This design was run with modified .lib files in place of the original ASAP7 PDK's. Gate delays, capacitances and power were changed (see the excerpt below), so these are not the results of the original ASAP7. The PDK's .lef, .gds and wire RC files are unchanged.

### src/rtl/button_event_scheduler.sv
// Turns debounced button levels into PRESS/RELEASE/LONG/REPEAT events and arbitrates them
// round-robin onto a single valid/ready event port, with an ms timebase for hold timing.
module button_event_scheduler #(
  parameter int unsigned N_BUTTONS     = 4,
  parameter int unsigned CLK_FREQ      = 50_000_000,
  parameter int unsigned LONG_PRESS_MS = 1000,
  parameter int unsigned REPEAT_MS     = 200,
  localparam int unsigned ID_W         = (N_BUTTONS > 1) ? $clog2(N_BUTTONS) : 1
) (
  input  logic                 clk,
  input  logic                 rst,
  input  logic [N_BUTTONS-1:0] btn_level,
  input  logic                 enable,
  output logic                 evt_valid,
  input  logic                 evt_ready,
  output logic [ID_W-1:0]      evt_id,
  output logic [1:0]           evt_type,
  output logic                 overflow
);

  localparam int unsigned TickDiv = (CLK_FREQ / 1000 > 1) ? CLK_FREQ / 1000 : 1;
  localparam int unsigned PreW    = (TickDiv > 1) ? $clog2(TickDiv) : 1;
  localparam int unsigned CntMax  = (LONG_PRESS_MS > REPEAT_MS) ? LONG_PRESS_MS : REPEAT_MS;
  localparam int unsigned CntW    = $clog2(CntMax + 1);

  localparam logic [1:0] StIdle    = 2'd0;
  localparam logic [1:0] StPressed = 2'd1;
  localparam logic [1:0] StHeld    = 2'd2;

  localparam logic [1:0] EvPress   = 2'b00;
  localparam logic [1:0] EvRelease = 2'b01;
  localparam logic [1:0] EvLong    = 2'b10;
  localparam logic [1:0] EvRepeat  = 2'b11;

  logic [PreW-1:0]      pre_q;
  logic                 ms_tick;
  logic [N_BUTTONS-1:0] lvl_q, prev_q, rise;
  logic [1:0]           st_q [N_BUTTONS];
  logic [1:0]           st_d [N_BUTTONS];
  logic [CntW-1:0]      cnt_q [N_BUTTONS];
  logic [CntW-1:0]      cnt_d [N_BUTTONS];
  logic [CntW-1:0]      cnt_inc [N_BUTTONS];
  logic [N_BUTTONS-1:0] post_v;
  logic [1:0]           post_t [N_BUTTONS];
  logic [N_BUTTONS-1:0] slot_v_q, slot_v_d, drain;
  logic [1:0]           slot_t_q [N_BUTTONS];
  logic [1:0]           slot_t_d [N_BUTTONS];
  logic                 ovf_q, ovf_d;
  logic                 evt_valid_q, load, found;
  logic [ID_W-1:0]      evt_id_q, rr_q, rr_next, win_id;
  logic [1:0]           evt_type_q, win_type;
  int unsigned          win_idx;

  assign ms_tick = (pre_q == PreW'(TickDiv - 1));
  // Level is registered once more so a rise sampled at edge t posts its slot at t+1.
  assign rise    = lvl_q & ~prev_q;
  assign load    = ~evt_valid_q | evt_ready;

  always_comb begin
    for (int unsigned i = 0; i < N_BUTTONS; i++) begin
      st_d[i]    = st_q[i];
      cnt_d[i]   = cnt_q[i];
      post_v[i]  = 1'b0;
      post_t[i]  = EvPress;
      cnt_inc[i] = (cnt_q[i] == CntW'(CntMax)) ? cnt_q[i] : cnt_q[i] + CntW'(1);
      if (!enable) begin
        st_d[i]  = StIdle;
        cnt_d[i] = '0;
      end else begin
        case (st_q[i])
          StIdle: begin
            if (rise[i]) begin
              st_d[i]   = StPressed;
              cnt_d[i]  = '0;
              post_v[i] = 1'b1;
              post_t[i] = EvPress;
            end
          end
          StPressed, StHeld: begin
            if (!lvl_q[i]) begin
              st_d[i]   = StIdle;
              cnt_d[i]  = '0;
              post_v[i] = 1'b1;
              post_t[i] = EvRelease;
            end else if (ms_tick) begin
              if ((st_q[i] == StPressed) && (cnt_inc[i] >= CntW'(LONG_PRESS_MS))) begin
                st_d[i]   = StHeld;
                cnt_d[i]  = '0;
                post_v[i] = 1'b1;
                post_t[i] = EvLong;
              end else if ((st_q[i] == StHeld) && (cnt_inc[i] >= CntW'(REPEAT_MS))) begin
                cnt_d[i]  = '0;
                post_v[i] = 1'b1;
                post_t[i] = EvRepeat;
              end else begin
                cnt_d[i] = cnt_inc[i];
              end
            end
          end
          default: begin
            st_d[i]  = StIdle;
            cnt_d[i] = '0;
          end
        endcase
      end
    end
  end

  // Round-robin search: first valid slot at or after rr_q, wrapping.
  always_comb begin
    found    = 1'b0;
    win_idx  = 0;
    win_type = EvPress;
    for (int unsigned k = 0; k < N_BUTTONS; k++) begin
      for (int unsigned i = 0; i < N_BUTTONS; i++) begin
        if (!found && slot_v_q[i] && (i == (32'(rr_q) + k) % N_BUTTONS)) begin
          found    = 1'b1;
          win_idx  = i;
          win_type = slot_t_q[i];
        end
      end
    end
    win_id  = ID_W'(win_idx);
    rr_next = (win_idx + 1 == N_BUTTONS) ? '0 : ID_W'(win_idx + 1);
  end

  always_comb begin
    ovf_d = ovf_q;
    for (int unsigned i = 0; i < N_BUTTONS; i++) begin
      drain[i]    = load & found & (win_idx == i);
      slot_v_d[i] = slot_v_q[i] & ~drain[i];
      slot_t_d[i] = slot_t_q[i];
      if (post_v[i]) begin
        if (!slot_v_q[i] || drain[i]) begin
          slot_v_d[i] = 1'b1;
          slot_t_d[i] = post_t[i];
        end else begin
          ovf_d = 1'b1;
        end
      end
    end
  end

  always_ff @(posedge clk) begin
    if (rst) begin
      pre_q       <= '0;
      lvl_q       <= '0;
      prev_q      <= '0;
      slot_v_q    <= '0;
      ovf_q       <= 1'b0;
      evt_valid_q <= 1'b0;
      evt_id_q    <= '0;
      evt_type_q  <= '0;
      rr_q        <= '0;
      for (int unsigned i = 0; i < N_BUTTONS; i++) begin
        st_q[i]     <= StIdle;
        cnt_q[i]    <= '0;
        slot_t_q[i] <= '0;
      end
    end else begin
      pre_q    <= ms_tick ? '0 : pre_q + PreW'(1);
      lvl_q    <= btn_level;
      prev_q   <= lvl_q;
      slot_v_q <= slot_v_d;
      ovf_q    <= ovf_d;
      for (int unsigned i = 0; i < N_BUTTONS; i++) begin
        st_q[i]     <= st_d[i];
        cnt_q[i]    <= cnt_d[i];
        slot_t_q[i] <= slot_t_d[i];
      end
      if (load) begin
        evt_valid_q <= found;
        if (found) begin
          evt_id_q   <= win_id;
          evt_type_q <= win_type;
          rr_q       <= rr_next;
        end
      end
    end
  end

  assign evt_valid = evt_valid_q;
  assign evt_id    = evt_id_q;
  assign evt_type  = evt_type_q;
  assign overflow  = ovf_q;

endmodule
### config.mk
export PLATFORM = asap7
export DESIGN_NAME = button_event_scheduler
export DESIGN_NICKNAME = d
export VERILOG_FILES = /design/src/rtl/button_event_scheduler.sv
export SDC_FILE = /design/constraint.sdc
export NUM_CORES = 1
export LEC_CHECK = 0
export ABC_CLOCK_PERIOD_IN_PS = 2260
export BUFFER_PORTS_ARGS = -buffer_cell BUFx2_ASAP7_75t_R
export CELL_PAD_IN_SITES_DETAIL_PLACEMENT = 0
export CELL_PAD_IN_SITES_GLOBAL_PLACEMENT = 2
export CORE_MARGIN = 1
export CORE_UTILIZATION = 40
export CORNER = WC
export CTS_CLUSTER_SIZE = 28
export DETAILED_ROUTE_END_ITERATION = 8
export HOLD_SLACK_MARGIN = 2.0
export PLACE_DENSITY_LB_ADDON = 0.1
export REMOVE_ABC_BUFFERS = 1
export SLEW_MARGIN = 20
export SYNTH_ARGS = -nofsm -noshare
export SYNTH_HDL_FRONTEND = slang
export SYNTH_SLANG_ARGS = --single-unit
export WC_NLDM_LIB_FILES = /design/modified/asap7sc7p5t_AO_RVT_SS_nldm_211120.lib /design/modified/asap7sc7p5t_INVBUF_RVT_SS_nldm_220122.lib /design/modified/asap7sc7p5t_OA_RVT_SS_nldm_211120.lib /design/modified/asap7sc7p5t_SIMPLE_RVT_SS_nldm_211120.lib /design/modified/asap7sc7p5t_SEQ_RVT_SS_nldm_220123.lib
### constraint.sdc
# times in ps, capacitances in fF
create_clock -name clk -period 2260 [get_ports clk]
set_input_delay 113 -clock clk [delete_from_list [all_inputs] [get_ports clk]]
set_output_delay 113 -clock clk [all_outputs]
set_load 10 [all_outputs]
### asap7_excerpts/config.mk
# Some lines of asap7/config.mk
# The design's config.mk overrides what is set with ?=.
export DONT_USE_CELLS          = *x1p*_ASAP7* *xp*_ASAP7*
export DONT_USE_CELLS          += SDF* ICG*
export IO_PLACER_H             ?= M4
export IO_PLACER_V             ?= M5
export PLACE_DENSITY ?= 0.60
export MIN_ROUTING_LAYER       ?= M2
export MIN_CLK_ROUTING_LAYER   ?= M4
export MAX_ROUTING_LAYER       ?= M7
### asap7_excerpts/tech.lef
# Some lines of asap7/lef/asap7_tech_1x_201209.lef
LAYER M1
  TYPE ROUTING ;
  DIRECTION VERTICAL ;
  PITCH 0.036 ;
  WIDTH 0.018 ;
END M1
LAYER M2
  TYPE ROUTING ;
  DIRECTION HORIZONTAL ;
  WIDTH 0.018 ;
  PITCH 0.045 0.036 ;
END M2
LAYER M3
  TYPE ROUTING ;
  DIRECTION VERTICAL ;
  PITCH 0.036 ;
  WIDTH 0.018 ;
END M3
LAYER M4
  TYPE ROUTING ;
  DIRECTION HORIZONTAL ;
  PITCH 0.048 ;
  WIDTH 0.024 ;
END M4
LAYER M5
  TYPE ROUTING ;
  DIRECTION VERTICAL ;
  PITCH 0.048 ;
  WIDTH 0.024 ;
END M5
LAYER M6
  TYPE ROUTING ;
  DIRECTION HORIZONTAL ;
  PITCH 0.064 ;
  WIDTH 0.032 ;
END M6
LAYER M7
  TYPE ROUTING ;
  DIRECTION VERTICAL ;
  PITCH 0.064 ;
  WIDTH 0.032 ;
  TYPE ROUTING ;
  DIRECTION VERTICAL ;
END M7
# Some lines of asap7/lef/asap7sc7p5t_28_R_1x_220121a.lef
SITE asap7sc7p5t
  CLASS CORE ;
  SIZE 0.054 BY 0.270 ;
END asap7sc7p5t
### asap7_excerpts/setRC.tcl
# Some lines of asap7/setRC.tcl
# Resistance in kohm and capacitance in fF, per um of wire. Final timing uses extracted values instead.
set_layer_rc -layer M2 -resistance 4.62311E-02 -capacitance 1.84542E-01
set_layer_rc -layer M3 -resistance 3.63251E-02 -capacitance 1.53955E-01
set_layer_rc -layer M4 -resistance 2.03083E-02 -capacitance 1.89434E-01
set_layer_rc -layer M5 -resistance 1.93005E-02 -capacitance 1.71593E-01
set_layer_rc -layer M6 -resistance 1.18619E-02 -capacitance 1.76146E-01
set_layer_rc -layer M7 -resistance 1.25311E-02 -capacitance 1.47030E-01
set_wire_rc -signal -resistance 3.23151E-02 -capacitance 1.73323E-01
set_wire_rc -clock -resistance 5.13971E-02 -capacitance 1.44549E-01
### asap7_excerpts/modified/cells.lib
/* Modified .lib (not the original ASAP7 values) */
/* An excerpt, not the whole library; the values are the modified ones that the flow read. Cells:
   for some kinds of gate, the type with the most total area after synthesis of run 1. Some cells of
   the worst setup path after synthesis of run 1 are included. Some of that path's arcs have their
   delay table, with only the index points near the path's slews and loads. Where several tables fit
   an arc's edges, the slowest sets its delay; tables that set no delay on this path are left out.
   The other tables are samples, cut to their first index points. All files have the units and
   conditions of the first. Other cells, attributes and tables are omitted. */
/* /design/modified/asap7sc7p5t_AO_RVT_SS_nldm_211120.lib (modified) */
library (asap7sc7p5t_AO_RVT_SS_nldm_211120) {
  delay_model : table_lookup;
  capacitive_load_unit (1,ff);
  leakage_power_unit : "1pW";
  time_unit : "1ps";
  voltage_unit : "1V";
  input_threshold_pct_fall : 50;
  input_threshold_pct_rise : 50;
  nom_voltage : 0.63;
  output_threshold_pct_fall : 50;
  output_threshold_pct_rise : 50;
  slew_lower_threshold_pct_fall : 10;
  slew_lower_threshold_pct_rise : 10;
  slew_upper_threshold_pct_fall : 90;
  slew_upper_threshold_pct_rise : 90;
  lu_table_template (delay_template_7x7_x1) {
    variable_1 : input_net_transition;
    variable_2 : total_output_net_capacitance;
  }
  cell (AO21x1_ASAP7_75t_R) {
    area : 0.08748;
    leakage_power () {
      value : 1372.19;
    }
    pin (Y) {
      direction : output;
      function : "(A1 * A2) + (B)";
      timing () {
        related_pin : "A1";
        timing_sense : positive_unate;
        timing_type : combinational;
        cell_rise (delay_template_7x7_x1) {
          index_1 ("5, 10");
          index_2 ("0.72, 1.44");
          values ( \
            "33.3613, 40.4604", \
            "35.0686, 42.1718" \
          );
        }
      }
    }
    pin (A1) {
      direction : input;
      capacitance : 0.40646;
      rise_capacitance : 0.40646;
      fall_capacitance : 0.400577;
    }
    pin (A2) {
      direction : input;
      capacitance : 0.417319;
      rise_capacitance : 0.417131;
      fall_capacitance : 0.417319;
    }
    pin (B) {
      direction : input;
      capacitance : 0.418021;
      rise_capacitance : 0.415019;
      fall_capacitance : 0.418021;
    }
  }
}
/* /design/modified/asap7sc7p5t_INVBUF_RVT_SS_nldm_220122.lib (modified) */
library (asap7sc7p5t_INVBUF_RVT_SS_nldm_211120) {
  lu_table_template (delay_template_7x7_x1) {
    variable_1 : input_net_transition;
    variable_2 : total_output_net_capacitance;
  }
  cell (BUFx2_ASAP7_75t_R) {
    area : 0.0729;
    leakage_power () {
      value : 2809.99;
    }
    pin (Y) {
      direction : output;
      function : "A";
      timing () {
        related_pin : "A";
        timing_sense : positive_unate;
        timing_type : combinational;
        cell_rise (delay_template_7x7_x1) {
          index_1 ("5, 10, 20");
          index_2 ("1.44, 2.88");
          values ( \
            "34.6581, 42.1808", \
            "37.352, 44.9084", \
            "42.4537, 49.942" \
          );
        }
      }
    }
    pin (A) {
      direction : input;
      capacitance : 0.440655;
      rise_capacitance : 0.440655;
      fall_capacitance : 0.440546;
    }
  }
  cell (INVx1_ASAP7_75t_R) {
    area : 0.04374;
    leakage_power () {
      value : 1060.74;
    }
    pin (Y) {
      direction : output;
      function : "!A";
      timing () {
        related_pin : "A";
        timing_sense : negative_unate;
        timing_type : combinational;
        cell_rise (delay_template_7x7_x1) {
          index_1 ("5, 10, 20");
          index_2 ("0.72, 1.44");
          values ( \
            "18.9778, 27.9305", \
            "22.3575, 31.3719", \
            "29.0511, 38.255" \
          );
        }
      }
    }
    pin (A) {
      direction : input;
      capacitance : 0.376198;
      rise_capacitance : 0.376198;
      fall_capacitance : 0.375773;
    }
  }
}
/* /design/modified/asap7sc7p5t_OA_RVT_SS_nldm_211120.lib (modified) */
library (asap7sc7p5t_OA_RVT_SS_nldm_211120) {
  lu_table_template (delay_template_7x7_x1) {
    variable_1 : input_net_transition;
    variable_2 : total_output_net_capacitance;
  }
  cell (OA21x2_ASAP7_75t_R) {
    area : 0.10206;
    leakage_power () {
      value : 2420.81;
    }
    pin (Y) {
      direction : output;
      function : "(A1 * B) + (A2 * B)";
      timing () {
        related_pin : "A1";
        timing_sense : positive_unate;
        timing_type : combinational;
        cell_rise (delay_template_7x7_x1) {
          index_1 ("5, 10");
          index_2 ("1.44, 2.88, 5.76");
          values ( \
            "41.0683, 48.9593, 62.7322", \
            "43.1506, 51.0525, 64.8298" \
          );
        }
      }
    }
    pin (A1) {
      direction : input;
      capacitance : 0.338583;
      rise_capacitance : 0.335498;
      fall_capacitance : 0.338583;
    }
    pin (A2) {
      direction : input;
      capacitance : 0.35833;
      rise_capacitance : 0.35833;
      fall_capacitance : 0.357816;
    }
    pin (B) {
      direction : input;
      capacitance : 0.350861;
      rise_capacitance : 0.350861;
      fall_capacitance : 0.346861;
    }
  }
}
/* /design/modified/asap7sc7p5t_SIMPLE_RVT_SS_nldm_211120.lib (modified) */
library (asap7sc7p5t_SIMPLE_RVT_SS_nldm_211120) {
  lu_table_template (delay_template_7x7_x1) {
    variable_1 : input_net_transition;
    variable_2 : total_output_net_capacitance;
  }
  power_lut_template (power_template_7x7_x1) {
    variable_1 : input_transition_time;
    variable_2 : total_output_net_capacitance;
  }
  cell (AND2x2_ASAP7_75t_R) {
    area : 0.08748;
    pin (Y) {
      direction : output;
      function : "(A * B)";
      timing () {
        related_pin : "B";
        timing_sense : positive_unate;
        timing_type : combinational;
        cell_rise (delay_template_7x7_x1) {
          index_1 ("10, 20, 40");
          index_2 ("1.44, 2.88");
          values ( \
            "32.6064, 38.8567", \
            "36.1486, 42.3818", \
            "43.0699, 49.2777" \
          );
        }
      }
    }
    pin (A) {
      direction : input;
      capacitance : 0.402746;
      rise_capacitance : 0.402746;
      fall_capacitance : 0.393439;
    }
    pin (B) {
      direction : input;
      capacitance : 0.441349;
      rise_capacitance : 0.440899;
      fall_capacitance : 0.441349;
    }
  }
  cell (AND3x1_ASAP7_75t_R) {
    area : 0.08748;
    leakage_power () {
      value : 1296.71;
    }
    pin (Y) {
      direction : output;
      function : "(A * B * C)";
      internal_power () {
        related_pin : "C";
        rise_power (power_template_7x7_x1) {
          index_1 ("5, 10");
          index_2 ("0.72, 1.44, 2.88");
          values ( \
            "0.120349, 0.124821, 0.129419", \
            "0.117477, 0.12185, 0.126443" \
          );
        }
      }
    }
    pin (A) {
      direction : input;
      capacitance : 0.493801;
      rise_capacitance : 0.492341;
      fall_capacitance : 0.493801;
    }
    pin (B) {
      direction : input;
      capacitance : 0.46002;
      rise_capacitance : 0.46002;
      fall_capacitance : 0.451786;
    }
    pin (C) {
      direction : input;
      capacitance : 0.459309;
      rise_capacitance : 0.459309;
      fall_capacitance : 0.449483;
    }
  }
  cell (NAND2x1_ASAP7_75t_R) {
    area : 0.08748;
    leakage_power () {
      value : 1091.29;
    }
    pin (Y) {
      direction : output;
      function : "(!A) + (!B)";
      timing () {
        related_pin : "A";
        timing_sense : negative_unate;
        timing_type : combinational;
        cell_rise (delay_template_7x7_x1) {
          index_1 ("5, 10");
          index_2 ("0.72, 1.44, 2.88");
          values ( \
            "17.2097, 22.6666, 33.3506", \
            "19.1, 24.6038, 35.3321" \
          );
        }
      }
      internal_power () {
        related_pin : "B";
        rise_power (power_template_7x7_x1) {
          index_1 ("5, 10, 20");
          index_2 ("0.72, 1.44, 2.88");
          values ( \
            "0.294185, 0.303386, 0.31008", \
            "0.282102, 0.293624, 0.301604", \
            "0.27272, 0.278935, 0.290569" \
          );
        }
      }
    }
    pin (A) {
      direction : input;
      capacitance : 0.813911;
      rise_capacitance : 0.813911;
      fall_capacitance : 0.78533;
    }
    pin (B) {
      direction : input;
      capacitance : 0.813511;
      rise_capacitance : 0.81343;
      fall_capacitance : 0.813511;
    }
  }
  cell (NOR2x1_ASAP7_75t_R) {
    area : 0.08748;
    leakage_power () {
      value : 1014.4;
    }
    pin (Y) {
      direction : output;
      function : "(!A * !B)";
      timing () {
        related_pin : "A";
        timing_sense : negative_unate;
        timing_type : combinational;
        cell_rise (delay_template_7x7_x1) {
          index_1 ("5, 10, 20");
          index_2 ("0.72, 1.44");
          values ( \
            "16.0364, 21.384", \
            "17.9133, 23.3006", \
            "21.1625, 26.5901" \
          );
        }
      }
    }
    pin (A) {
      direction : input;
      capacitance : 0.874391;
      rise_capacitance : 0.849176;
      fall_capacitance : 0.874391;
    }
    pin (B) {
      direction : input;
      capacitance : 0.888758;
      rise_capacitance : 0.888758;
      fall_capacitance : 0.887156;
    }
  }
  cell (OR2x2_ASAP7_75t_R) {
    area : 0.08748;
    pin (Y) {
      direction : output;
      function : "(A) + (B)";
      timing () {
        related_pin : "B";
        timing_sense : positive_unate;
        timing_type : combinational;
        cell_fall (delay_template_7x7_x1) {
          index_1 ("20, 40, 80");
          index_2 ("1.44, 2.88, 5.76");
          values ( \
            "69.4429, 78.8123, 94.2267", \
            "80.6148, 89.9101, 105.243", \
            "98.3272, 108.038, 123.874" \
          );
        }
      }
    }
    pin (A) {
      direction : input;
      capacitance : 0.312202;
      rise_capacitance : 0.306664;
      fall_capacitance : 0.312202;
    }
    pin (B) {
      direction : input;
      capacitance : 0.321302;
      rise_capacitance : 0.321302;
      fall_capacitance : 0.320638;
    }
  }
  cell (OR3x1_ASAP7_75t_R) {
    area : 0.08748;
    leakage_power () {
      value : 1586.3;
    }
    pin (Y) {
      direction : output;
      function : "(A) + (B) + (C)";
    }
    pin (A) {
      direction : input;
      capacitance : 0.362458;
      rise_capacitance : 0.362458;
      fall_capacitance : 0.36197;
    }
    pin (B) {
      direction : input;
      capacitance : 0.337196;
      rise_capacitance : 0.332844;
      fall_capacitance : 0.337196;
    }
    pin (C) {
      direction : input;
      capacitance : 0.33754;
      rise_capacitance : 0.331643;
      fall_capacitance : 0.33754;
    }
  }
  cell (OR5x2_ASAP7_75t_R) {
    area : 0.13122;
    pin (Y) {
      direction : output;
      function : "(A) + (B) + (C) + (D) + (E)";
      timing () {
        related_pin : "A";
        timing_sense : positive_unate;
        timing_type : combinational;
        cell_fall (delay_template_7x7_x1) {
          index_1 ("40, 80, 160");
          index_2 ("1.44, 2.88");
          values ( \
            "145.009, 159.586", \
            "162.473, 176.785", \
            "194.127, 208.907" \
          );
        }
      }
      timing () {
        related_pin : "E";
        timing_sense : positive_unate;
        timing_type : combinational;
        cell_fall (delay_template_7x7_x1) {
          index_1 ("20, 40, 80, 160");
          index_2 ("1.44, 2.88, 5.76");
          values ( \
            "160.724, 175.301, 197.906", \
            "166.293, 180.888, 203.43", \
            "175.446, 190.041, 212.518", \
            "188.457, 203.421, 226.338" \
          );
        }
      }
    }
    pin (A) {
      direction : input;
      capacitance : 0.318369;
      rise_capacitance : 0.318369;
      fall_capacitance : 0.313738;
    }
    pin (B) {
      direction : input;
      capacitance : 0.285168;
      rise_capacitance : 0.282811;
      fall_capacitance : 0.285168;
    }
    pin (C) {
      direction : input;
      capacitance : 0.284078;
      rise_capacitance : 0.280391;
      fall_capacitance : 0.284078;
    }
    pin (D) {
      direction : input;
      capacitance : 0.285625;
      rise_capacitance : 0.280668;
      fall_capacitance : 0.285625;
    }
    pin (E) {
      direction : input;
      capacitance : 0.310544;
      rise_capacitance : 0.304022;
      fall_capacitance : 0.310544;
    }
  }
  cell (XNOR2x2_ASAP7_75t_R) {
    area : 0.16038;
    pin (Y) {
      direction : output;
      function : "(A * B) + (!A * !B)";
      timing () {
        related_pin : "B";
        timing_sense : negative_unate;
        timing_type : combinational;
        when : "!A";
        cell_rise (delay_template_7x7_x1) {
          index_1 ("20, 40, 80");
          index_2 ("1.44, 2.88");
          values ( \
            "58.0083, 64.4928", \
            "64.9826, 71.4781", \
            "74.6634, 81.1405" \
          );
        }
      }
    }
    pin (A) {
      direction : input;
      capacitance : 0.586424;
      rise_capacitance : 0.585895;
      fall_capacitance : 0.586424;
    }
    pin (B) {
      direction : input;
      capacitance : 0.558214;
      rise_capacitance : 0.558214;
      fall_capacitance : 0.502871;
    }
  }
  cell (XOR2x2_ASAP7_75t_R) {
    area : 0.16038;
    leakage_power () {
      value : 2764.89;
    }
    pin (Y) {
      direction : output;
      function : "(A * !B) + (!A * B)";
    }
    pin (A) {
      direction : input;
      capacitance : 0.550716;
      rise_capacitance : 0.50928;
      fall_capacitance : 0.550716;
    }
    pin (B) {
      direction : input;
      capacitance : 0.585751;
      rise_capacitance : 0.585751;
      fall_capacitance : 0.580549;
    }
  }
}
/* /design/modified/asap7sc7p5t_SEQ_RVT_SS_nldm_220123.lib (modified) */
library (asap7sc7p5t_SEQ_RVT_SS_nldm_220123) {
  lu_table_template (delay_template_7x7) {
    variable_1 : input_net_transition;
    variable_2 : total_output_net_capacitance;
  }
  power_lut_template (passive_power_template_7x1) {
    variable_1 : input_transition_time;
  }
  cell (DFFHQNx1_ASAP7_75t_R) {
    area : 0.2916;
    leakage_power () {
      value : 3494.55;
    }
    pin (QN) {
      direction : output;
      function : "IQN";
      timing () {
        related_pin : "CLK";
        timing_sense : non_unate;
        timing_type : rising_edge;
        cell_fall (delay_template_7x7) {
          index_1 ("5, 10");
          index_2 ("1.44, 2.88");
          values ( \
            "146.778, 171.626", \
            "150.214, 175.087" \
          );
        }
      }
    }
    pin (CLK) {
      direction : input;
      capacitance : 0.35731;
      rise_capacitance : 0.357254;
      fall_capacitance : 0.35731;
      internal_power () {
        when : "(!D * !QN)";
        fall_power (passive_power_template_7x1) {
          index_1 ("5, 10, 20");
          values ( \
            "0.609258, 0.606419, 0.600888" \
          );
        }
      }
    }
    pin (D) {
      direction : input;
      capacitance : 0.419781;
      rise_capacitance : 0.419781;
      fall_capacitance : 0.414926;
    }
    ff (IQN,IQNN) {
      clocked_on : "CLK";
      next_state : "!D";
    }
  }
}
The following results are with the modified .lib, not the original.
# --- The excerpt's cells in the synthesized netlist of run 1 ---
synth_cell_usage:
  columns: ["lib_cell", "n", "total_area_um2"]
  rows:
  - ["DFFHQNx1", 92, 26.827]
  - ["AND3x1", 53, 4.636]
  - ["NAND2x1", 53, 4.636]
  - ["OA21x2", 42, 4.287]
  - ["BUFx2", 53, 3.864]
  - ["AO21x1", 29, 2.537]
  - ["OR3x1", 29, 2.537]
  - ["AND2x2", 25, 2.187]
  - ["INVx1", 50, 2.187]
  - ["NOR2x1", 25, 2.187]
  - ["OR2x2", 21, 1.837]
  - ["XOR2x2", 9, 1.443]
  - ["XNOR2x2", 2, 0.321]
  - ["OR5x2", 2, 0.262]
  - ["other types (21)", 137, 16.840]
  - ["all cells", 622, 76.589]

# --- Cell delays on the worst setup path before layout of run 1 ---
# No wires, ideal clock.
synth_launch:
  kind: "register to register"
  launch_clk_at_ps: 0.0
synth_path_arcs:
  columns: ["lib_cell", "pins", "edge_in_out", "input_transition_ps", "fanout", "load_fF", "arc_delay_ps"]
  rows:
  - ["DFFHQNx1", "CLK->QN", "rise->fall", 0.0, 6, 2.66, 164.3]
  - ["OR5x2", "A->Y", "fall->fall", 100.0, 5, 2.23, 178.4]
  - ["OR5x2", "E->Y", "fall->fall", 68.4, 4, 1.92, 177.7]
  - ["OR3x1", "C->Y", "fall->fall", 65.0, 3, 1.59, 107.8]
  - ["OR2x2", "B->Y", "fall->fall", 53.2, 4, 1.92, 89.6]
  - ["OR3x1", "C->Y", "fall->fall", 40.0, 4, 1.87, 104.1]
  - ["XNOR2x2", "B->Y", "fall->rise", 58.0, 1, 0.44, 64.8]
  - ["AND2x2", "B->Y", "rise->rise", 18.7, 1, 0.42, 31.3]
synth_capture:
  arrival_time_ps: 918.0
  t_required_ps: 2206.0
  slack_ps: 1288.0

The following results are with the modified .lib, not the original.
==> key figures, run 1 <==
Outcome
  • Status: finished clean

Clocking
  • Reg clk slew, reported paths: between 50 and 60 ps
  • Num CTS Buffers: 9
  • CTS resizes: 0
  • Clk Latency, worst-skew pair: 136 ps
  • TritonCTS Sinks: 92
  • TritonCTS clock tree: done
  • # H-tree levels: 3
  • Clock Path Buffers: 2
  • Clock root buffer: BUFx4
  • Postcts setup bufs: 0

Power and ir drop
  • Pint: about 67 uW
  • P per Cell Area: 1090 mW/mm2
  • Reg power frac: 0.631
  • Switch share: 0.202
  • Maximum vdd drop: approximately 0.26 mV
  • Clock share of power: 0.221
  • P_sw: approximately 17 uW
  • Leak: about 1 uW
  • Comb pwr share: 0.148

Logic synthesis
  • Cell Area, Synth: approximately 77 um2
  • Register area share after synthesis: 0.350
  • Synthesized area per cell: between 0.1 and 0.15 um2
  • Yosys cell types: 35
  • Yosys top cell by area: DFFHQNx1
  • Post-synth top area share: 0.350
  • Top FF cell, synth: DFFHQNx1
  • Syn Inst Count: 622
  • Top-count cell post-synth: DFFHQNx1
  • Area contributors post-synth: DFFHQNx1 35%, AND3x1 6.1%, NAND2x1 6.1%
  • Most instantiated cells after synthesis: 92 x DFFHQNx1, 53 x AND3x1, 53 x BUFx2, 53 x NAND2x1, 50 x INVx1
  • Asr flop ratio synth: 0
  • Ys Warns: 1
  • Yosys reg bits: 92

Setup path
  • Critical path type: reg2reg
  • CP Capture Type: register
  • CP startpoint kind: register
  • Critical path arrival: around 1100 ps
  • WP data required: 2363 ps
  • CP Max Fanout: 6

Run
  • Max-Cap Viols: 0

Global route
  • Tot GR Track Use: 0.0661
  • First-pass GRT wire length: roughly 2200 um
  • Total grt overflow: 0
  • Largest net degree at the start of global routing: 26
  • Vias in the first global route: 4721

Cells and area
  • Synth-to-Final Area Change: 2.42%
  • Diodes inserted: 0
  • Final core utilization: 0.422
  • Share of cells above drive strength 1: 0.272
  • Final #Nets: just over 600
  • Filler cell count: roughly 950

Die
  • Core ar.: between 150 and 200 um2
  • Row count: 50
  • Initial Util: 0.412
  • DIE HEIGHT: ~16 um
  • Io pins: 14
  • Die span in x: between 15 and 20 um
  • Die area: 251 um2

Timing
  • RSZ-0062 raised after global routing: false
  • Period minus WS final: 1019 ps
  • FMAX: between 900 and 1000 MHz
  • Final Max Slew Viols: 0
  • Worst rel slew slack: 0.299
  • Setup Viol. Count Final: 0
  • Clk_skew: 9.03 ps
  • Worst slew pin tran: 224 ps
  • Tcrit/Tclk final: 0.451
  • Setup_tns: 0 ps
  • Final Hold Viols: 0

Route
  • DRT antenna net count: 0
  • TritonRoute pass-1 iters: 3
  • 1st-iter DRT viols: around 140
  • Vias: around 5100
  • Vias per inst: 7.26
  • Post-Route WL: 1310 um
  • Drt wl/cell: 1.86 um
  • Detailed-route DRC error count: 0

Placed design
  • GP Congestion: approximately 0.56
  • Post-detail-place hpwl: roughly 940 um
  • Port Buffers: 13

Worst hold path
  • Hold crit path type: in2reg
-- final cells by class --
class / count / area [um2] / share of cell area
Clock buffer: 9 / 0.919 / 0.0117
Clock inverter: 6 / 0.467 / 0.00595
Inverter: 50 / 2.20 / 0.0281
Multi-Input combinational cell: 427 / 43.7 / 0.557
Sequential cell: 92 / 26.8 / 0.342
Tap cell: 100 / 2.92 / 0.0372
Timing Repair Buffer: 19 / 1.40 / 0.0178
-- registers in the layout, indices dropped and copies added (netlist names), 4 cells and up --
| signal | cells |
|---|---|
| cnt_q | 40 |
| lvl_q | 4 |
| prev_q | 4 |
| st_q | 8 |
| pre_q | 16 |
| slot_t_q | 8 |
| slot_v_q | 4 |
-- worst paths after layout --
path | startpoint | to | slack (ps) | cells after the start
worst max-delay path | pre_q[0] | pre_q[14] | 1241 | 7
worst min register to register | slot_t_q[0][1] | slot_t_q[0][1] | 143 | 1
worst min-delay path | btn_level[1] | lvl_q[1] | 25 | 3
worst max register to register | pre_q[0] | pre_q[14] | 1241 | 7
-- stage by stage --
stage	std cells	setup slack, ps	instance area, um2	power (uW)	hold slack, ps
2_1_floorplan	569	1288	72.7	66.5	93.5
3_3_place_gp	683	1260	76.7	68.6	142
3_5_place_dp	683	1247	76.7	68.5	144
4_1_cts	702	1238	78.4	85.9	5.77
5_1_grt	703	1215	78.4	87.8	9.98
6_report	703	1241	78.4	85.2	25.4
-- repair_timing --
item                                    in CTS  in global routing
endpoints found under the hold margin        4                  1
hold buffers                                 4                  1
endpoints found under the setup margin       0                  0
-- per-layer routing --
metal	wire, um	GRT usage	part of all wire	vias up
M7	0	0	0	-
M4	57	0.0126	0.044	18
M3	619	0.126	0.47	159
M5	22	0.0197	0.017	0
M1	-	-	-	2113
M6	0	0	0	0
M2	611	0.164	0.47	2814
-- power by group through the flow --
stage	combinational [uW]	clock (uW)	sequential, uW
3_3_place_gp	12.5	0	56.0
5_1_grt	13.2	20.7	53.9
6_report	12.6	18.8	53.8
3_5_place_dp	12.5	0	56.0
4_1_cts	12.7	19.5	53.8
2_1_floorplan	10.7	0	55.8
-- kinds of logic (layout without fill, tap and decap cells) --
kind of cell,count (synthesis),after routing,synth area share
xor+xnor,11,11,0.0230
compound gates,153,153,0.228
flops,92,92,0.350
buf+inv,103,84,0.0790
simple gates,263,263,0.320
-- worst max-delay path, stage by stage, from the launching register on --
cell      delay (ps)
DFFHQNx1         204
OR5x2            188
OR5x2            183
OR3x1            110
OR2x2             92
OR3x1            110
XNOR2x2           67
AND2x2            32
-- cells in the final DEF, fill, tap and decap left out, drive strengths merged, types with 17 or more instances in the layout --
cell,count
BUF,28
OA211,18
AND4,17
OR4,17
OR3,29
NAND2,53
OA21,42
AOI21,18
AND3,54
NOR2,25
AO21,29
INV,56
DFFHQN,92
AND2,25
OAI21,25
OR2,24
Power figures use the tool's default switching activity.
==> inputs of run 2 (changes only) <==
--- a/config.mk
+++ b/config.mk
@@ -5,7 +5,8 @@
 export SDC_FILE = /design/constraint.sdc
 export NUM_CORES = 1
 export LEC_CHECK = 0
-export ABC_CLOCK_PERIOD_IN_PS = 2260
+export ABC_AREA = 1
+export ABC_CLOCK_PERIOD_IN_PS = 1030
 export BUFFER_PORTS_ARGS = -buffer_cell BUFx2_ASAP7_75t_R
 export CELL_PAD_IN_SITES_DETAIL_PLACEMENT = 0
 export CELL_PAD_IN_SITES_GLOBAL_PLACEMENT = 2
==> constraint.sdc (replaced) <==
# times in ps, capacitances in fF
create_clock -name clk -period 1030 [get_ports clk]
set_input_delay 51.5 -clock clk [delete_from_list [all_inputs] [get_ports clk]]
set_output_delay 51.5 -clock clk [all_outputs]
set_load 10 [all_outputs]
The following results are with the modified .lib, not the original.
==> key figures, run 2 <==
Outcome
  • Status: finished clean

Die
  • Initial Util: 0.410
  • Die span in x: around 17 um
  • Core ar.: around 210 um2
  • DIE HEIGHT: between 15 and 20 um
  • Die area: ~280 um2
  • Io pins: 14
  • Row count: 53

Cells and area
  • Most frequent cells in the layout: 104 x INVx1, 92 x DFFHQNx1, 68 x NAND2x1, 68 x NOR2x1, 45 x AND2x2
  • Share of cells above drive strength 1: 0.263
  • Largest register FFs: 40
  • Finished Cell Area: around 90 um2
  • Final #Nets: ~740
  • Most common cell after layout, fill and taps aside: INVx1
  • Biggest regs: cnt_q x40, pre_q x16
  • Diodes inserted: 0
  • Most flops, register: cnt_q
  • Synth-to-Final Area Change: 5.62%

Global route
  • Vias in the first global route: about 5200
  • Largest net degree at the start of global routing: 19
  • Total grt overflow: 0
  • Tot GR Track Use: 0.0655
  • First-pass GRT wire length: around 2400 um

Logic synthesis
  • Yosys top cell by area: DFFHQNx1
  • Cell Area, Synth: between 80 and 90 um2
  • Syn Inst Count: around 700
  • Top-count cell post-synth: INVx1
  • Yosys cell types: 34
  • Register area share after synthesis: 0.314
  • Yosys reg bits: 92
  • Ys Warns: 1
  • Asr flop ratio synth: 0
  • Post-synth top area share: 0.314
  • Synthesized area per cell: about 0.12 um2
  • Most instantiated cells after synthesis: 103 x INVx1, 92 x DFFHQNx1, 68 x NAND2x1, 68 x NOR2x1, 45 x AND2x2
  • Area contributors post-synth: DFFHQNx1 31%, NAND2x1 7.0%, NOR2x1 7.0%
  • Top FF cell, synth: DFFHQNx1

Setup path
  • CP Cell Sequence: NOR2x1, AND2x2, NAND2x2, NOR2x2, NAND3x1, NOR2x1, XOR2x2, INVx2, NAND3x1, AOI21x1, OAI21x1, AOI21x1, INVx2, NOR2x2, INVx3, OAI21x1, AOI21x1
  • CP Capture Type: register
  • Reg2reg path depth: 17
  • Cell family with most CP delay: simple AND/OR/NAND/NOR gates
  • R2R Path End: slot_t_q[2][1]
  • CP max stage cell: DFFHQNx1
  • Critical path arrival: 1029 ps
  • Critical path type: reg2reg
  • Worst Path Buf+Inv: 3
  • Slowest cell delay on critical path: around 200 ps
  • Reg2reg setup slack: 98 ps
  • CP Max Fanout: 5
  • CP startpoint kind: register
  • CP dominant cell by count: AOI21x1
  • WP data required: about 1100 ps
  • Reg2reg start: cnt_q[2][0]

Route
  • TritonRoute pass-1 iters: 2
  • Post-Route WL: about 1400 um
  • Drt wl/cell: roughly 1.7 um
  • DRT antenna net count: 0
  • Detailed-route DRC error count: 0
  • Vias: between 5000 and 6000
  • 1st-iter DRT viols: about 150
  • Vias per inst: between 6 and 7

Power and ir drop
  • Comb pwr share: 0.307
  • Reg power frac: 0.523
  • Maximum vdd drop: 0.833 mV
  • Clock share of power: 0.171
  • P_sw: 64.4 uW
  • Pwr Total: 242 uW
  • Pint: roughly 180 uW
  • P per Cell Area: about 2700 mW/mm2
  • Leak: ~1.1 uW
  • Switch share: 0.266

Timing
  • FMAX: 1070 MHz
  • RSZ-0062 raised after global routing: false
  • Final hold slack: approximately 9 ps
  • Clk_skew: 9.96 ps
  • Period minus WS final: ~930 ps
  • Setup Viol. Count Final: 0
  • Tcrit/Tclk final: 0.905
  • Worst rel slew slack: 0.418
  • Setup_tns: 0 ps
  • Final Max Slew Viols: 0
  • Worst slew pin tran: 186 ps
  • Final Hold Viols: 0
  • Final WS setup: roughly 98 ps

Clocking
  • Clock Path Buffers: 2
  • Postcts setup bufs: 0
  • Reg clk slew, reported paths: between 50 and 60 ps
  • # H-tree levels: 3
  • Clk Latency, worst-skew pair: 137 ps
  • Hold_buf cts: 14
  • TritonCTS Sinks: 92
  • CTS resizes: 0
  • Clock root buffer: BUFx4
  • Num CTS Buffers: 9
  • TritonCTS clock tree: done

Worst hold path
  • Hold crit path type: in2reg
  • Hold Crit Start: rst
  • Hold endpoint: slot_t_q[3][0]
  • Hold depth: 3

Placed design
  • GP Congestion: 0.565
  • Area after DPL: 87.8 um2
  • Pre-CTS setup slack: approximately 110 ps
  • Port Buffers: 13
  • Post-detail-place hpwl: ~1100 um

Run
  • Max-Cap Viols: 0
==> run 2: cell count changes after synthesis, sizes merged, moves of 20 or more <==
cell,before,now
NAND2,53,74
INV,50,121
OR2,24,2
BUF,53,33
NOR2,25,73
AND2,25,45
OA21,42,20
==> run 2: power groups by stage <==
stage	clock (uW)	sequential [uW]	combinational (uW)
5_1_grt	45.6	127	77.9
3_5_place_dp	0	132	73.5
2_1_floorplan	0	131	64.3
4_1_cts	43.1	127	74.5
6_report	41.3	127	74.2
3_3_place_gp	0	132	73.6
==> run 2: logic make-up (layout without fill, tap and decap cells) <==
| group | count (synthesis) | count (layout) | share of synthesized area |
|---|---|---|---|
| flip-flops | 92 | 92 | 0.314 |
| buffers and inverters | 154 | 175 | 0.0966 |
| XOR/XNOR | 31 | 31 | 0.0583 |
| AO/OA/AOI/OAI | 145 | 145 | 0.193 |
| AND/OR/NAND/NOR | 296 | 296 | 0.339 |
==> run 2: stage by stage <==
| step | utilization | instances |
|---|---|---|
| after floorplan | - | 685 |
| after global placement | 0.421 | 813 |
| after detailed placement | 0.421 | 813 |
| after CTS | 0.432 | 843 |
| after global routing | 0.433 | 845 |
| final | 0.433 | 845 |
==> run 2: cell type report <==
cell class                 count  area, um2
inverter                     121       5.67
timing repair buffer          38       2.90
sequential                    92       26.8
clock buffer                   9      0.919
tap                          106       3.09
multi-input combinational    472       50.5
clock inverter                 7      0.496
fill                        1098        118
==> run 2: per-layer routing <==
layer	GRT usage	up-vias	wire, um
M7	0	-	0
M5	0.0175	0	23
M3	0.127	110	684
M4	0.0110	16	45
M1	-	2346	-
M2	0.163	2975	676
M6	0	0	0
==> run 2: worst max path at each step <==
| stage | slack [ps] | end | from | depth (start not counted) |
|---|---|---|---|---|
| 3_5_place_dp | 107 | slot_t_q[2][1] | cnt_q[2][0] | 17 |
| 4_1_cts | 90 | slot_t_q[2][1] | cnt_q[2][0] | 17 |
| 3_3_place_gp | 119 | slot_t_q[2][1] | cnt_q[2][0] | 17 |
| 6_report | 98 | slot_t_q[2][1] | cnt_q[2][0] | 17 |
| 5_1_grt | 42 | slot_t_q[2][1] | cnt_q[2][0] | 17 |
| 2_1_floorplan | 162 | slot_t_q[2][1] | cnt_q[2][0] | 17 |
==> run 2: worst reg2reg max path, delay by kind of cell (launching register included) <==
family | cells | stage delay, ps
buf+inv | 3 | 108
compound gates | 5 | 174
xor+xnor | 1 | 80
simple gates | 8 | 329
flops | 1 | 202
==> inputs of run 3 (changes only) <==
--- a/config.mk
+++ b/config.mk
@@ -8,8 +8,9 @@
 export ABC_AREA = 1
 export ABC_CLOCK_PERIOD_IN_PS = 1030
 export BUFFER_PORTS_ARGS = -buffer_cell BUFx2_ASAP7_75t_R
-export CELL_PAD_IN_SITES_DETAIL_PLACEMENT = 0
-export CELL_PAD_IN_SITES_GLOBAL_PLACEMENT = 2
+export CELL_PAD_IN_SITES_DETAIL_PLACEMENT = 1
+export CELL_PAD_IN_SITES_GLOBAL_PLACEMENT = 1
+export CORE_ASPECT_RATIO = 0.8
 export CORE_MARGIN = 1
 export CORE_UTILIZATION = 40
 export CORNER = WC
The following results are with the modified .lib, not the original.
==> key figures, run 3 (same netlist as run 2, synthesis figures left out) <==
Global route
  • Vias in the first global route: 5563
  • First-pass GRT wire length: 2610 um
  • Largest net degree at the start of global routing: 20
  • Total grt overflow: 0
  • Tot GR Track Use: 0.0710

Cells and area
  • Synth-to-Final Area Change: 5.50%
  • Final core utilization: 0.427
  • Biggest regs: cnt_q x40, pre_q x16
  • Diodes inserted: 0
  • Filler cell count: approximately 1400
  • Share of cells above drive strength 1: 0.262
  • Multi-input gate area: roughly 50 um2
  • Final #Nets: ~740
  • Cell Count, Final, Fillers Out: approximately 830
  • Most common cell after layout, fill and taps aside: INVx1
  • Sequential cell area: roughly 27 um2
  • Most frequent cells in the layout: 104 x INVx1, 92 x DFFHQNx1, 68 x NAND2x1, 68 x NOR2x1, 45 x AND2x2
  • Finished Cell Area: roughly 90 um2
  • Most flops, register: cnt_q
  • Largest register FFs: 40

Timing
  • Worst slew pin tran: roughly 210 ps
  • Setup_tns: 0 ps
  • Clk_skew: just over 9 ps
  • Final Hold Viols: 0
  • RSZ-0062 raised after global routing: false
  • Setup Viol. Count Final: 0
  • FMAX: 1050 MHz
  • Final WS setup: between 70 and 80 ps
  • Worst rel slew slack: 0.356
  • Final Max Slew Viols: 0
  • Tcrit/Tclk final: 0.924
  • Period minus WS final: 951 ps

Run
  • Max-Cap Viols: 0

Placed design
  • Post-detail-place hpwl: between 1000 and 1500 um
  • Area after DPL: about 87 um2
  • Cell count after placement: 800
  • Pre-CTS setup slack: roughly 90 ps
  • GP Congestion: about 0.55
  • Port Buffers: 13

Clocking
  • Clock Path Buffers: 2
  • CTS resizes: 0
  • Num CTS Buffers: 9
  • Reg clk slew, reported paths: 52 ps
  • TritonCTS Sinks: approximately 90
  • Clock root buffer: BUFx4
  • TritonCTS clock tree: done
  • # H-tree levels: 3
  • Clk Latency, worst-skew pair: around 140 ps

Power and ir drop
  • Leak: around 1.1 uW
  • P per Cell Area: 2720 mW/mm2
  • Maximum vdd drop: around 1.4 mV

Route
  • 1st-iter DRT viols: 38
  • Drt wl/cell: about 1.8 um
  • Detailed-route DRC error count: 0
  • DRT antenna net count: 0
  • Vias per inst: between 6 and 7
  • Vias: around 5500
  • TritonRoute pass-1 iters: 4
  • Post-Route WL: 1530 um

Setup path
  • CP Max Fanout: 7
  • CP Capture Type: register
  • CP startpoint kind: register
  • WP data required: roughly 1100 ps
  • Critical path arrival: between 1000 and 1500 ps
  • Critical path type: reg2reg

Worst hold path
  • Hold crit path type: in2reg

Die
  • Initial Util: 0.405
  • DIE HEIGHT: ~15 um
  • Die area: around 280 um2
  • Row count: 48
  • Io pins: 14
  • Die span in x: around 18 um
  • Core ar.: around 210 um2

Outcome
  • Status: finished clean
-- run 3: worst max-delay path, cell delays in order (launching register included) --
cell and delay (ps):
DFFHQNx1 222, INVx4 84, NAND3x1 46, NAND2x2 39, NOR2x2 29, NAND3x1 33
NOR3x1 37, NAND3x1 44, NOR3x1 44, NAND3x1 45, NOR2x1 44, AOI21x1 73
AOI21x1 68, NOR2x2 32, INVx3 34, AOI211x1 31
-- run 3: stage by stage --
stage / total power [uW] / hold slack, ps
after detailed placement: 206 / 89.9
after global placement: 205 / 89.9
after global routing: 253 / 24.3
after CTS: 247 / 24.5
final: 245 / 30.0
after floorplan: 195 / 32.0
-- run 3: layer usage --
layer | GRT usage | vias to the layer above | wire [um]
M7 | 0 | - | 0
M6 | 0 | 2 | 0
M5 | 0.0140 | 2 | 18
M4 | 0.0164 | 16 | 48
M3 | 0.141 | 95 | 724
M2 | 0.173 | 3049 | 741
M1 | - | 2345 | -
-- run 3: layout make-up --
type	instances	share of cell area
Clock inverter	7	0.00888
Timing Repair Buffer	37	0.0309
Sequential cell	92	0.297
Tap cell	96	0.0310
Multi-Input combinational cell	472	0.559
Clock buffer	9	0.0102
Inverter	121	0.0628
-- run 3: where the power goes --
group          internal (uW)  switching, uW  leakage (uW)
sequential               122           4.07         0.265
combinational           37.0           36.9         0.818
clock                   18.4           25.3        0.0361
-- run 3: path summary, 6_finish.rpt --
kind | start | to | slack, ps | cells past startpoint
worst min-delay path | enable | slot_t_q[1][0] | 30 | 5
worst min register to register | slot_t_q[0][0] | slot_t_q[0][0] | 133 | 1
worst max register to register | slot_v_q[1] | slot_t_q[2][0] | 79 | 15
worst max-delay path | slot_v_q[1] | slot_t_q[2][0] | 79 | 15
-- run 3: what timing repair did --
action,CTS,global route
endpoints found under the setup margin,0,0
hold buffers,18,0
setup buffers,0,0
hold endpoints to repair,17,0
